==> config.mk <==
export PLATFORM = asap7
export DESIGN_NAME = seg7_scan_driver_flat
export DESIGN_NICKNAME = d
export VERILOG_FILES = /design/src/rtl/seg7_scan_driver_if.sv /design/src/rtl/seg7_scan_driver.sv /design/src/flat_wrapper.sv
export SDC_FILE = /design/constraint.sdc
export NUM_CORES = 1
export LEC_CHECK = 0
export BUFFER_PORTS_ARGS = -buffer_cell BUFx4_ASAP7_75t_R
export CORE_ASPECT_RATIO = 0.9
export CORE_MARGIN = 1
export CORE_UTILIZATION = 60
export CORNER = TC
export DETAILED_ROUTE_END_ITERATION = 12
export MAX_ROUTING_LAYER = M5
export PLACE_DENSITY_LB_ADDON = 0.05
export SYNTH_ARGS = -nofsm -noshare
export SYNTH_HDL_FRONTEND = slang
export SYNTH_SLANG_ARGS = --single-unit
==> constraint.sdc <==
# times in ps, capacitances in fF
create_clock -name Clk -period 472 [get_ports Clk]
set_clock_uncertainty 15 [all_clocks]
set_input_delay 94.4 -clock Clk [delete_from_list [all_inputs] [get_ports Clk]]
set_output_delay 94.4 -clock Clk [all_outputs]
set_load 1 [all_outputs]
==> src/rtl/seg7_scan_driver_if.sv <==
// rtl/seg7_scan_driver_if.sv - display data load bus and scan outputs for seg7_scan_driver
interface seg7_scan_driver_if;
    logic [15:0] Digits;
    logic [3:0]  Dp_in;
    logic [3:0]  Blank_in;
    logic        Load;
    logic        SEG_D1;
    logic        SEG_D2;
    logic        SEG_D3;
    logic        SEG_D4;
    logic        SEG_A;
    logic        SEG_B;
    logic        SEG_C;
    logic        SEG_D;
    logic        SEG_E;
    logic        SEG_F;
    logic        SEG_G;
    logic        SEG_P;
    logic        Frame_done;

    modport master (
        output Digits, Dp_in, Blank_in, Load,
        input  SEG_D1, SEG_D2, SEG_D3, SEG_D4,
        input  SEG_A, SEG_B, SEG_C, SEG_D, SEG_E, SEG_F, SEG_G, SEG_P,
        input  Frame_done
    );

    modport slave (
        input  Digits, Dp_in, Blank_in, Load,
        output SEG_D1, SEG_D2, SEG_D3, SEG_D4,
        output SEG_A, SEG_B, SEG_C, SEG_D, SEG_E, SEG_F, SEG_G, SEG_P,
        output Frame_done
    );
endinterface

==> src/rtl/seg7_scan_driver.sv <==
// rtl/seg7_scan_driver.sv - 4-digit multiplexed 7-segment driver, double-buffered, anti-ghost gap
module seg7_scan_driver #(
    parameter int PRESC       = 50000,
    parameter int GHOST       = 1000,
    parameter int SEG_ACT_LOW = 1,
    parameter int DIG_ACT_LOW = 1
) (
    input  logic               Clk,
    input  logic               Rst,
    seg7_scan_driver_if.slave  bus
);
    localparam int             CW      = $clog2(PRESC);
    localparam logic [CW-1:0]  LAST    = CW'(PRESC - 1);
    localparam logic [CW-1:0]  GHOST_C = CW'(GHOST);
    localparam logic           SEG_INV = (SEG_ACT_LOW != 0);
    localparam logic           DIG_INV = (DIG_ACT_LOW != 0);

    typedef enum logic {GAP, ON} state_t;

    state_t        state, state_nxt;
    logic [CW-1:0] cnt, cnt_nxt;
    logic [1:0]    idx, idx_nxt;
    logic [15:0]   pend_dig, pend_dig_nxt, act_dig, act_dig_nxt;
    logic [3:0]    pend_dp, pend_dp_nxt, act_dp, act_dp_nxt;
    logic [3:0]    pend_blank, pend_blank_nxt, act_blank, act_blank_nxt;
    logic          boundary, lit;
    logic [3:0]    nib;
    logic [3:0]    dig_nxt, dig_q;
    logic [6:0]    seg_nxt, seg_q;
    logic          dp_nxt, dp_q, frame_done;

    function automatic logic [6:0] decode(input logic [3:0] h);
        case (h)
            4'h0: decode = 7'b1111110;
            4'h1: decode = 7'b0110000;
            4'h2: decode = 7'b1101101;
            4'h3: decode = 7'b1111001;
            4'h4: decode = 7'b0110011;
            4'h5: decode = 7'b1011011;
            4'h6: decode = 7'b1011111;
            4'h7: decode = 7'b1110000;
            4'h8: decode = 7'b1111111;
            4'h9: decode = 7'b1111011;
            4'hA: decode = 7'b1110111;
            4'hB: decode = 7'b0011111;
            4'hC: decode = 7'b1001110;
            4'hD: decode = 7'b0111101;
            4'hE: decode = 7'b1001111;
            default: decode = 7'b1000111;
        endcase
    endfunction

    // Outputs are computed from next-cycle state so enables and segments land on the same edge.
    always_comb begin
        cnt_nxt        = cnt + 1'b1;
        idx_nxt        = idx;
        state_nxt      = state;
        pend_dig_nxt   = pend_dig;
        pend_dp_nxt    = pend_dp;
        pend_blank_nxt = pend_blank;
        act_dig_nxt    = act_dig;
        act_dp_nxt     = act_dp;
        act_blank_nxt  = act_blank;
        boundary       = (cnt == LAST) && (idx == 2'd3);

        if (cnt == LAST) begin
            cnt_nxt   = '0;
            idx_nxt   = idx + 2'd1;
            state_nxt = (GHOST_C == '0) ? ON : GAP;
        end else if (cnt_nxt == GHOST_C) begin
            state_nxt = ON;
        end

        if (bus.Load) begin
            pend_dig_nxt   = bus.Digits;
            pend_dp_nxt    = bus.Dp_in;
            pend_blank_nxt = bus.Blank_in;
        end
        if (boundary) begin
            act_dig_nxt   = pend_dig_nxt;
            act_dp_nxt    = pend_dp_nxt;
            act_blank_nxt = pend_blank_nxt;
        end

        case (idx_nxt)
            2'd0:    nib = act_dig_nxt[15:12];
            2'd1:    nib = act_dig_nxt[11:8];
            2'd2:    nib = act_dig_nxt[7:4];
            default: nib = act_dig_nxt[3:0];
        endcase
        lit     = (state_nxt == ON) && !act_blank_nxt[2'd3 - idx_nxt];
        dig_nxt = lit ? (4'b1000 >> idx_nxt) : 4'b0000;
        seg_nxt = lit ? decode(nib) : 7'b0000000;
        dp_nxt  = lit && act_dp_nxt[2'd3 - idx_nxt];
    end

    always_ff @(posedge Clk) begin
        if (Rst) begin
            cnt        <= '0;
            idx        <= 2'd0;
            state      <= (GHOST == 0) ? ON : GAP;
            pend_dig   <= 16'h0000;
            pend_dp    <= 4'b0000;
            pend_blank <= 4'b1111;
            act_dig    <= 16'h0000;
            act_dp     <= 4'b0000;
            act_blank  <= 4'b1111;
            dig_q      <= {4{DIG_INV}};
            seg_q      <= {7{SEG_INV}};
            dp_q       <= SEG_INV;
            frame_done <= 1'b0;
        end else begin
            cnt        <= cnt_nxt;
            idx        <= idx_nxt;
            state      <= state_nxt;
            pend_dig   <= pend_dig_nxt;
            pend_dp    <= pend_dp_nxt;
            pend_blank <= pend_blank_nxt;
            act_dig    <= act_dig_nxt;
            act_dp     <= act_dp_nxt;
            act_blank  <= act_blank_nxt;
            dig_q      <= dig_nxt ^ {4{DIG_INV}};
            seg_q      <= seg_nxt ^ {7{SEG_INV}};
            dp_q       <= dp_nxt ^ SEG_INV;
            frame_done <= boundary;
        end
    end

    assign bus.SEG_D1     = dig_q[3];
    assign bus.SEG_D2     = dig_q[2];
    assign bus.SEG_D3     = dig_q[1];
    assign bus.SEG_D4     = dig_q[0];
    assign bus.SEG_A      = seg_q[6];
    assign bus.SEG_B      = seg_q[5];
    assign bus.SEG_C      = seg_q[4];
    assign bus.SEG_D      = seg_q[3];
    assign bus.SEG_E      = seg_q[2];
    assign bus.SEG_F      = seg_q[1];
    assign bus.SEG_G      = seg_q[0];
    assign bus.SEG_P      = dp_q;
    assign bus.Frame_done = frame_done;
endmodule

==> src/flat_wrapper.sv <==
// flat-port wrapper written by rule: the top's interface ports become plain ports
module seg7_scan_driver_flat 
#(
    parameter int PRESC       = 50000,
    parameter int GHOST       = 1000,
    parameter int SEG_ACT_LOW = 1,
    parameter int DIG_ACT_LOW = 1
)
  (Clk, Rst, bus_Digits, bus_Dp_in, bus_Blank_in, bus_Load, bus_SEG_D1, bus_SEG_D2, bus_SEG_D3, bus_SEG_D4, bus_SEG_A, bus_SEG_B, bus_SEG_C, bus_SEG_D, bus_SEG_E, bus_SEG_F, bus_SEG_G, bus_SEG_P, bus_Frame_done);
  seg7_scan_driver_if bus_i ();
  input  logic Clk;
  input  logic Rst;
  input wire logic [$bits(bus_i.Digits)-1:0] bus_Digits;
  input wire logic [$bits(bus_i.Dp_in)-1:0] bus_Dp_in;
  input wire logic [$bits(bus_i.Blank_in)-1:0] bus_Blank_in;
  input wire logic [$bits(bus_i.Load)-1:0] bus_Load;
  output wire logic [$bits(bus_i.SEG_D1)-1:0] bus_SEG_D1;
  output wire logic [$bits(bus_i.SEG_D2)-1:0] bus_SEG_D2;
  output wire logic [$bits(bus_i.SEG_D3)-1:0] bus_SEG_D3;
  output wire logic [$bits(bus_i.SEG_D4)-1:0] bus_SEG_D4;
  output wire logic [$bits(bus_i.SEG_A)-1:0] bus_SEG_A;
  output wire logic [$bits(bus_i.SEG_B)-1:0] bus_SEG_B;
  output wire logic [$bits(bus_i.SEG_C)-1:0] bus_SEG_C;
  output wire logic [$bits(bus_i.SEG_D)-1:0] bus_SEG_D;
  output wire logic [$bits(bus_i.SEG_E)-1:0] bus_SEG_E;
  output wire logic [$bits(bus_i.SEG_F)-1:0] bus_SEG_F;
  output wire logic [$bits(bus_i.SEG_G)-1:0] bus_SEG_G;
  output wire logic [$bits(bus_i.SEG_P)-1:0] bus_SEG_P;
  output wire logic [$bits(bus_i.Frame_done)-1:0] bus_Frame_done;
  assign bus_i.Digits = bus_Digits;
  assign bus_i.Dp_in = bus_Dp_in;
  assign bus_i.Blank_in = bus_Blank_in;
  assign bus_i.Load = bus_Load;
  assign bus_SEG_D1 = bus_i.SEG_D1;
  assign bus_SEG_D2 = bus_i.SEG_D2;
  assign bus_SEG_D3 = bus_i.SEG_D3;
  assign bus_SEG_D4 = bus_i.SEG_D4;
  assign bus_SEG_A = bus_i.SEG_A;
  assign bus_SEG_B = bus_i.SEG_B;
  assign bus_SEG_C = bus_i.SEG_C;
  assign bus_SEG_D = bus_i.SEG_D;
  assign bus_SEG_E = bus_i.SEG_E;
  assign bus_SEG_F = bus_i.SEG_F;
  assign bus_SEG_G = bus_i.SEG_G;
  assign bus_SEG_P = bus_i.SEG_P;
  assign bus_Frame_done = bus_i.Frame_done;
  seg7_scan_driver #(.PRESC(PRESC), .GHOST(GHOST), .SEG_ACT_LOW(SEG_ACT_LOW), .DIG_ACT_LOW(DIG_ACT_LOW)) u_core (.Clk(Clk), .Rst(Rst), .bus(bus_i));
endmodule
; Word-level counts from Yosys, hierarchy flattened
; Memories as Yosys holds them, arrays and structs flattened.
; Cells that the tools add are included.
[word_totals]
reg_bits = 80
rom_bits = 112
input_bits = 27
output_inout_bits = 13
elab_cells = 49
mem_count = 1
[classes]
n_addsub = 3
n_lt_le_gt_ge = 1
eq_ne = 5
n_shift = 1
muxes = 16
n_bitwise = 3
reduce_logical = 6
[memory_table]
columns = name, words, word_bits, rd, rd_ports_with_merged_regs, write_ports, line_no
row1 = (no name shown), 16, 7, 1, 0, 0, seg7_scan_driver.sv:33  ; case (h)
[ops]
columns = op, count
row1 = $mux 16, 2
row2 = $mux 4, 5
row3 = $add 16x1->16 const B, 1
row4 = $eq 16x10->1 const B, 1
row5 = $eq 16x16->1 const B, 1
row6 = $pmux 4 s3, 1
row7 = $mux 7, 1
row8 = $not 7->7, 1
row9 = $bmux 1 s2, 2
row10 = $eq 2x2->1 const B, 2
row11 = $mux 1, 4
row12 = $not 4->4, 1
row13 = $shr 4x2->4 const A, 1
row14 = $logic_and 1x1->1, 3
row15 = $lt 2x3->1 const B, 1
row16 = $add 2x1->2 const B, 1
row17 = $eq 2x1->1 const B, 1
row18 = $logic_not 2->1, 1
row19 = $mux 2, 1
row20 = $reduce_or 2->1, 1
row21 = $sub 2x2->2 const A, 1
row22 = $logic_not 1->1, 1
row23 = $not 1->1, 1

; Longest topological paths before layout
; Gate-level depths: netlist of run 1.
[depth]
word_depth = 9
ltp_mapped = 13
depth_no_buf = 8

; Worst setup path after synthesis of run 1
; No wires, ideal clock.
[synth_path]
path_kind = register -> register
start = register u_core.cnt[1]
end = register u_core.seg_q[4]
setup_ps = 20.4
arrival_time_ps = 399.9
required_ps = 436.6
slack_ps = 36.6
stages_incl_launch_ff = 13
n_path_buf = 4
synth_period_minus_slack_ps = 435.4
path_cell_list = DFFHQNx1 OR4x1 BUFx3 OR2x2 BUFx3 OR5x1 BUFx2 AND2x2 OR4x1 OA21x2 NAND3x1 BUFx3 AO221x1
[synth_between]
elab_chain_len = 9
elab_cells_between_ends = 21
classes_between = add/sub (2) / eq/ne (4) / mux (9) / bitwise (1) / reduce/logical (4) / memory (1)
[synth_rtl]
columns = item, line_no
row1 = "start, declared", seg7_scan_driver.sv:21  ; logic [CW-1:0] cnt, cnt_nxt;
row2 = "start signal, assigned", seg7_scan_driver.sv:113  ; cnt <= cnt_nxt;
row3 = "parallel branches: the longest is 7 deep, another holds $add 16x1->16", -
row4 = $mux 7 *, seg7_scan_driver.sv:93  ; seg_nxt = lit ? decode(nib) : 7'b0000000;
row5 = $not 7->7 (no source line) *, -
row6 = "end signal, assigned", seg7_scan_driver.sv:109  ; seg_q <= {7{SEG_INV}};
row7 = "end signal, assigned", seg7_scan_driver.sv:123  ; seg_q <= seg_nxt ^ {7{SEG_INV}};
row8 = "end, declared", seg7_scan_driver.sv:29  ; logic [6:0] seg_nxt, seg_q;
; Every way passes the cells marked *. The select of a mux whose other input is x is not followed.
; A chain may end at the register's enable or synchronous reset.

; Worst setup path after layout of run 1
[layout_path]
start = register u_core.cnt[3]
end = register u_core.seg_q[3]
; Same word-level chain as after synthesis.

==> results of run 1 <==
==> synth_stat cells, types with 10 or more instances <==
| cell type | number | area share [%] |
|---|---|---|
| DFFHQNx1 | 80 | 39 |
| NAND2x1 | 44 | 6.4 |
| AND2x2 | 38 | 5.6 |
| NOR2x1 | 38 | 5.6 |
| INVx1 | 35 | 2.6 |
| AND3x1 | 27 | 3.9 |
| BUFx2 | 26 | 3.2 |
| OA21x2 | 22 | 3.8 |
| OR2x2 | 22 | 3.2 |
| AO21x1 | 18 | 2.6 |
| OR3x1 | 12 | 1.8 |
| AOI211x1 | 11 | 3.2 |
| OR4x1 | 11 | 1.9 |
| OA211x2 | 10 | 1.9 |
==> final timing paths <==
path | startpoint | end | cells past startpoint
worst min register to register | u_core.pend_dig[3] | u_core.pend_dig[3] | 2
worst max-delay path | u_core.cnt[3] | u_core.seg_q[3] | 8
worst min-delay path | u_core.pend_dig[3] | u_core.pend_dig[3] | 2
worst max register to register | u_core.cnt[3] | u_core.seg_q[3] | 8
==> power groups by stage <==
stage | registers [mW] | logic, mW | clock network [mW]
2_1_floorplan | 0.214 | 0.0195 | 0
3_3_place_gp | 0.213 | 0.0273 | 0
3_5_place_dp | 0.213 | 0.0276 | 0
4_1_cts | 0.204 | 0.0277 | 0.127
5_1_grt | 0.204 | 0.0290 | 0.132
6_report | 0.204 | 0.0275 | 0.125
==> routing by layer <==
metal  vias to the layer above  GRT usage, %  wire (µm)
M1                        1626             -          -
M2                        2099          21.4        412
M3                         167          16.3        463
M4                          33          2.80         83
M5                           0          2.54         30
M6                           0             -          0
M7                           -             -          0
==> cell usage in the layout, fill, tap and decap left out, types with 7 or more instances in the layout <==
| master | n |
|---|---|
| AND2x2 | 38 |
| AND3x1 | 27 |
| AO21x1 | 18 |
| AO221x1 | 7 |
| AOI211x1 | 11 |
| BUFx2 | 9 |
| BUFx3 | 14 |
| BUFx4 | 39 |
| DFFHQNx1 | 80 |
| INVx1 | 35 |
| NAND2x1 | 44 |
| NOR2x1 | 38 |
| OA211x2 | 10 |
| OA21x2 | 22 |
| OA31x2 | 7 |
| OR2x2 | 22 |
| OR3x1 | 12 |
| OR4x1 | 11 |
==> per-stage QoR <==
stage / utilization [%] / area (µm²) / total power [mW]
after floorplan: - / 59.8 / 0.233
after global placement: 67.1 / 64.6 / 0.241
after detailed placement: 67.1 / 64.6 / 0.241
after CTS: 68.9 / 66.2 / 0.359
after global routing: 68.9 / 66.2 / 0.366
final: 68.9 / 66.2 / 0.357
==> final cells by class <==
class | count | area (µm²)
Inverter | 35 | 1.53
Tap cell | 68 | 1.98
Timing Repair Buffer | 54 | 5.35
Multi-Input combinational cell | 309 | 32.4
Clock inverter | 3 | 0.248
Clock buffer | 12 | 1.41
Sequential cell | 80 | 23.3
Fill cell | 517 | 29.9
==> worst register-to-register path: stages (launching register included) <==
cell and delay (ps):
DFFHQNx1 70, OR4x1 68, NOR2x1 32, AND5x1 68
AO221x1 37, AO221x1 51, NOR2x1 31, OA211x2 37
OR4x1 38
==> logic make-up (layout without fill, tap and decap cells) <==
family          after synthesis  in the layout
fa+ha+maj                     1              1
flops                        80             80
xor+xnor                      4              4
buf+inv                      67            104
compound gates               91             91
simple gates                213            213
==> registers in the layout, indices dropped and copies added, names as in the netlist <==
signal,flops
u_core.cnt,16
u_core.pend_dp,4
u_core.bus.Frame_done,1
u_core.pend_blank,4
u_core.pend_dig,16
u_core.act_blank,4
u_core.act_dig,16
u_core.seg_q,7
u_core.bus.SEG_P,1
u_core.idx,2
u_core.dig_q,4
u_core.act_dp,4
u_core.state,1
==> key figures, run 1 <==
Detailed routing
  • 1st-iter DRT viols: 72
  • Via density: 7.00
  • Vias: 3,925
  • DRC Markers: 0
  • Final antenna-violating net count: 0
  • Routed WL per cell: 1.76 µm
  • Final WL: 989 µm
  • DRT Pass-1 Iters: 3

Yosys
  • Async SR Flop Fraction: 0%
  • Post-synthesis xor/xnor area fraction: 1.07%
  • Simple-gate share of the synthesized area: 32.6%
  • Post-synthesis cell type count: 34
  • Dominant synthesized flop cell: DFFHQNx1
  • YS warnings: 1
  • Compound-gate portion of the synthesized area: 20.2%
  • Synth Register Bits: 80
  • Main combinational cell family by area after synthesis: simple AND/OR/NAND/NOR gates
  • Post-synthesis sequential area ratio: 39.0%
  • Syn Nets: 483
  • Cells after synthesis: 456
  • Adder-Cell Fraction of Synth Area: 0.219%
  • Post-Synthesis Cell Area: 59.8 µm²
  • Syn avg cell area: 0.131 µm²

Setup path
  • Reg2Reg Setup Slack: 26 ps
  • CP required: 522 ps
  • Crit. End Element: flop
  • Sequence of cells on the critical path: OR4x1 > NOR2x1 > AND5x1 > AO221x1 > AO221x1 > NOR2x1 > OA211x2 > OR4x1
  • Max Fanout on Critical Path: 9
  • CP Class: reg2reg
  • Slowest CP cell: DFFHQNx1
  • Bufs and invs on worst path: 0
  • Crit path DAT: 497 ps
  • Max incr delay on CP: 70 ps
  • Crit path max-delay family: simple AND/OR/NAND/NOR gates
  • Startpoint Class: flop

Clock network
  • Worst skew pair latency: 66 ps
  • Cts repair resizes: 0
  • CTS Sinks: 80
  • Clk root buf: BUFx2
  • CTS tree: built
  • Clock-pin slew on the worst setup and hold paths: 39 ps
  • Num CTS Buffers: 9
  • CTS Hold Bufs: 0
  • Post-CTS Setup Bufs: 0
  • H-tree depth: 3
  • Clock Tree Buf Depth: 2

Timing
  • Measured slew at the worst slew-check pin: 104 ps
  • # setup viols final: 0
  • Hold Vio Cnt, Final: 0
  • Fin Hold WS: 50.3 ps
  • Slew headroom: 67.5%
  • Setup TNS: 0 ps
  • Crit share post-route: 94.6%
  • RSZ-0062 raised after global routing: no
  • Minimum clock period: 446 ps
  • Final slew viol count: 0
  • Fmax: 2240 MHz
  • Final worst-path setup slack: 25.6 ps

Floorplanning
  • Total die area: 144 µm²
  • Die H: 11.5 µm
  • IO Pins: 40
  • Core Region: 96.2 µm²
  • FP Rows: 34
  • Die X: 12.5 µm
  • Initial Util: 62.2%

Layout
  • Share of layout cells above drive strength 1: 36.7%
  • Total Nets Final: 516
  • ANT cells: 0
  • Layout area overhead: 10.7%
  • Post-route insts no fill: 561

Placed design
  • Placer Congestion: 0.630
  • Input/output buffers: 39
  • DP HPWL: 742 µm
  • Inst Count DP: 546
  • DP Worst Slack: 32.2 ps

GRT
  • Largest net degree at the start of global routing: 37
  • Total congestion overflow: 0
  • GRT Overall Usage: 11.4%
  • First-pass GRT wire length: 1680 µm
  • Vias in the first global route: 3,754

Status
  • Status: finished clean

Pwr
  • Share of total power in sequential cells: 57.2%
  • Power Dens Cells: 5390 nW/µm²
  • Power share of the combinational group: 7.7%
  • Sw power: 84.3 µW
  • Max rail drop VDD: 2.57 mV
  • Clk pwr share: 35.1%
  • Pint: 273 µW
  • Leak Pwr: 63.6 nW
  • Switching Share: 23.6%

Job
  • Max Cap Viol: 0

Hold path
  • Hold Path Class: reg2reg
Power figures use the tool's default switching activity.
==> run 2, diff against run 1 <==
- ABC_AREA: not set -> 1
==> run 2 against run 1 <==
  * Synthesized cell count is 14% higher
  * Critical path depth is 5 higher
  * Routed wire length is 6.7% higher
  * Sequential power hardly changed
  * Largest power group unchanged
  * Critical endpoint is now u_core.seg_q[4]
  * Area after synthesis is 7.2% higher
  * Critical path type unchanged
  * Largest cell class unchanged
  * Final cell count is 13% higher
  * Sequential share of layout area is 2.5 points lower
  * Utilization is 1.3 points lower
==> key figures, run 2 <==
Clock network
  • Worst skew pair latency: 65 ps (about the same)
  • Cts repair resizes: 0 (unchanged)
  • Clock-pin slew on the worst setup and hold paths: 26 ps (-13 ps)
  • H-tree depth: 3 (unchanged)
  • Clk root buf: BUFx4
  • Post-CTS Setup Bufs: 0 (unchanged)
  • CTS Sinks: 80 (unchanged)
  • CTS Hold Bufs: 0 (unchanged)
  • Num CTS Buffers: 9 (unchanged)
  • CTS tree: built
  • Clock Tree Buf Depth: 2 (unchanged)

Detailed routing
  • M2 Wirelength: 462 µm (+12%)
  • M4 WL post-DR: 75 µm (-9.6%)
  • M3 WL: 494 µm (+6.7%)
  • Vias: 4,099 (+4.4%)
  • DRC Markers: 0 (unchanged)
  • Routed WL per cell: 1.66 µm (-5.8%)
  • 1st-iter DRT viols: 71 (-1.4%)
  • Final antenna-violating net count: 0 (unchanged)
  • Via density: 6.46 (-7.7%)
  • Final WL: 1060 µm (+6.7%)
  • DRT Pass-1 Iters: 2 (-1)

Pwr
  • Leak Pwr: 68.4 nW (+7.5%)
  • Max rail drop VDD: 2.33 mV (-9.4%)
  • Clk pwr share: 39.5% (+4.4 points)
  • Pint: 297 µW (+9.0%)
  • Power Dens Cells: 5390 nW/µm² (about the same)
  • Share of total power in sequential cells: 53.4% (-3.8 points)
  • Power Total: 384 µW (+7.6%)
  • Sw power: 87.1 µW (+3.2%)
  • Power share of the combinational group: 7.1% (-0.6 points)
  • Switching Share: 22.7% (-0.96 points)

Timing
  • Setup TNS: 0 ps (unchanged)
  • Measured slew at the worst slew-check pin: 171 ps (+66.6 ps)
  • Hold Vio Cnt, Final: 0 (unchanged)
  • # setup viols final: 0 (unchanged)
  • Crit share post-route: 95.3% (+0.70 points)
  • Slew headroom: 46.6% (-21 points)
  • Fmax: 2220 MHz (-0.73%)
  • Minimum clock period: 450 ps (+3.30 ps)
  • RSZ-0062 raised after global routing: no
  • Final slew viol count: 0 (unchanged)

Status
  • Status: finished clean

Yosys
  • Synth top area cells: DFFHQNx1 36%, NAND2x1 13%, NOR2x1 12%
  • Syn Nets: 547 (+13%)
  • Post-Synthesis Cell Area: 64.1 µm² (+7.2%)
  • Post-synthesis sequential area ratio: 36.4% (-2.6 points)
  • Synth Register Bits: 80 (unchanged)
  • Async SR Flop Fraction: 0% (unchanged)
  • Most numerous cell in the Yosys netlist: NAND2x1
  • YS warnings: 1 (unchanged)
  • Area share of the largest cell type after synthesis: 36.4% (-2.6 points)
  • Dominant synthesized flop cell: DFFHQNx1
  • Synth cell count leaders: 93 x NAND2x1, 87 x NOR2x1, 80 x DFFHQNx1, 45 x INVx1, 36 x OA21x2
  • Leading area contributor after synthesis: DFFHQNx1
  • Cells after synthesis: 520 (+14%)
  • Syn avg cell area: 0.123 µm² (-6.0%)
  • Post-synthesis cell type count: 29 (-15%)

GRT
  • GRT Overall Usage: 11.8% (+0.41 points)
  • Largest net degree at the start of global routing: 30 (-19%)
  • Total congestion overflow: 0 (unchanged)
  • Vias in the first global route: 3,934 (+4.8%)
  • First-pass GRT wire length: 1790 µm (+6.9%)

Setup path
  • R2R depth: 13 (+5)
  • CP required: 509 ps (-13 ps)
  • Reg2Reg Setup Slack: 22 ps (-3 ps)
  • Max Fanout on Critical Path: 17 (+8)
  • RR Endpoint: u_core.seg_q[4]
  • Crit path launch: u_core.cnt[6]
  • Startpoint Class: flop
  • Crit. End Element: flop
  • Crit path DAT: 487 ps (-10 ps)
  • Critical path capture point: u_core.seg_q[4]
  • CP Class: reg2reg
  • R2r startpoint: u_core.cnt[6]

Hold path
  • Hold-critical path depth: 2 (unchanged)
  • Hold path startpoint: Rst
  • Hold Path Class: in2reg

Floorplanning
  • Core Region: 106 µm² (+9.7%)
  • Total die area: 152 µm² (+6.0%)
  • Die H: 11.8 µm (+2.9%)
  • FP Rows: 36 (+5.9%)
  • Initial Util: 60.8% (-1.4 points)
  • Die X: 12.9 µm (+3.0%)
  • IO Pins: 40 (unchanged)

Placed design
  • Input/output buffers: 39 (unchanged)
  • Placer Congestion: 0.594 (-5.8%)
  • DP HPWL: 823 µm (+11%)

Job
  • Max Cap Viol: 0 (unchanged)

Layout
  • Most common cell after layout, fill and taps aside: NAND2x1
  • Fillers: 584 (+13%)
  • Share of layout cells above drive strength 1: 27.5% (-9.2 points)
  • Layout area overhead: 11.1%
  • Largest regs: u_core.act_dig x16, u_core.cnt x16, u_core.pend_dig x16
  • Most frequent cells in the layout: 93 x NAND2x1, 87 x NOR2x1, 80 x DFFHQNx1
  • ANT cells: 0 (unchanged)
  • Total Nets Final: 585 (+13%)
## run 2: how the worst min path moves through the flow
stage	to	slack, ps
5_1_grt	u_core.pend_dig[15]	46
3_5_place_dp	u_core.state	49
4_1_cts	u_core.pend_dp[0]	47
2_1_floorplan	u_core.state	46
3_3_place_gp	u_core.state	49
6_report	u_core.pend_dp[2]	48
## run 2: final cells by class
cell class / count / area, µm² / area share (%)
multi-input combinational: 367 / 36.5 / 51.2
sequential: 80 / 23.3 / 32.7
timing repair buffer: 47 / 4.68 / 6.57
inverter: 53 / 2.57 / 3.60
tap: 72 / 2.10 / 2.95
clock buffer: 14 / 1.95 / 2.74
clock inverter: 2 / 0.175 / 0.245
## run 2: through the flow
step	cells	worst slack (ps)	cell area [µm²]	hold WS, ps	utilization (%)
after floorplan	520	73.8	64.1	46.3	-
after global placement	619	30.1	69.1	49.3	65.5
after detailed placement	619	25.0	69.1	49.0	65.5
after CTS	635	25.8	71.3	47.0	67.6
after global routing	635	3.13	71.3	46.3	67.6
final	635	22.3	71.3	48.1	67.6
## run 2: metal layers
layer | share of wire, % | GRT usage (%) | up-vias
M7 | 0 | - | -
M6 | 0 | - | 0
M5 | 2.1 | 2.36 | 0
M4 | 7.1 | 2.52 | 26
M3 | 47 | 17.4 | 155
M2 | 44 | 22.0 | 2207
M1 | - | - | 1711
## run 2: kinds of logic (layout without fill, tap and decap cells)
family	after synthesis	count (layout)	share of synthesized area (%)
compound gates	112	112	18.8
xor+xnor	5	5	1.25
buf+inv	73	116	6.77
flops	80	80	36.4
simple gates	250	250	36.8
## run 2: power groups by stage
stage | clock, mW | combinational [mW] | sequential (mW)
finish | 0.152 | 0.0273 | 0.205
global route | 0.159 | 0.0286 | 0.205
CTS | 0.153 | 0.0274 | 0.205
detailed placement | 0 | 0.0273 | 0.213
global placement | 0 | 0.0271 | 0.213
floorplan | 0 | 0.0196 | 0.213
## run 2: critical path, stage by stage (launching register included)
cell and delay [ps]:
DFFHQNx1 71, INVx3 19, NAND2x1 21, NOR2x1 16, NAND2x1 20, NOR2x2 29
NAND2x2 57, NOR2x1 30, OAI21x1 20, NAND2x1 13, NOR2x1 29, INVx1 35
OR3x1 41, NAND2x2 14
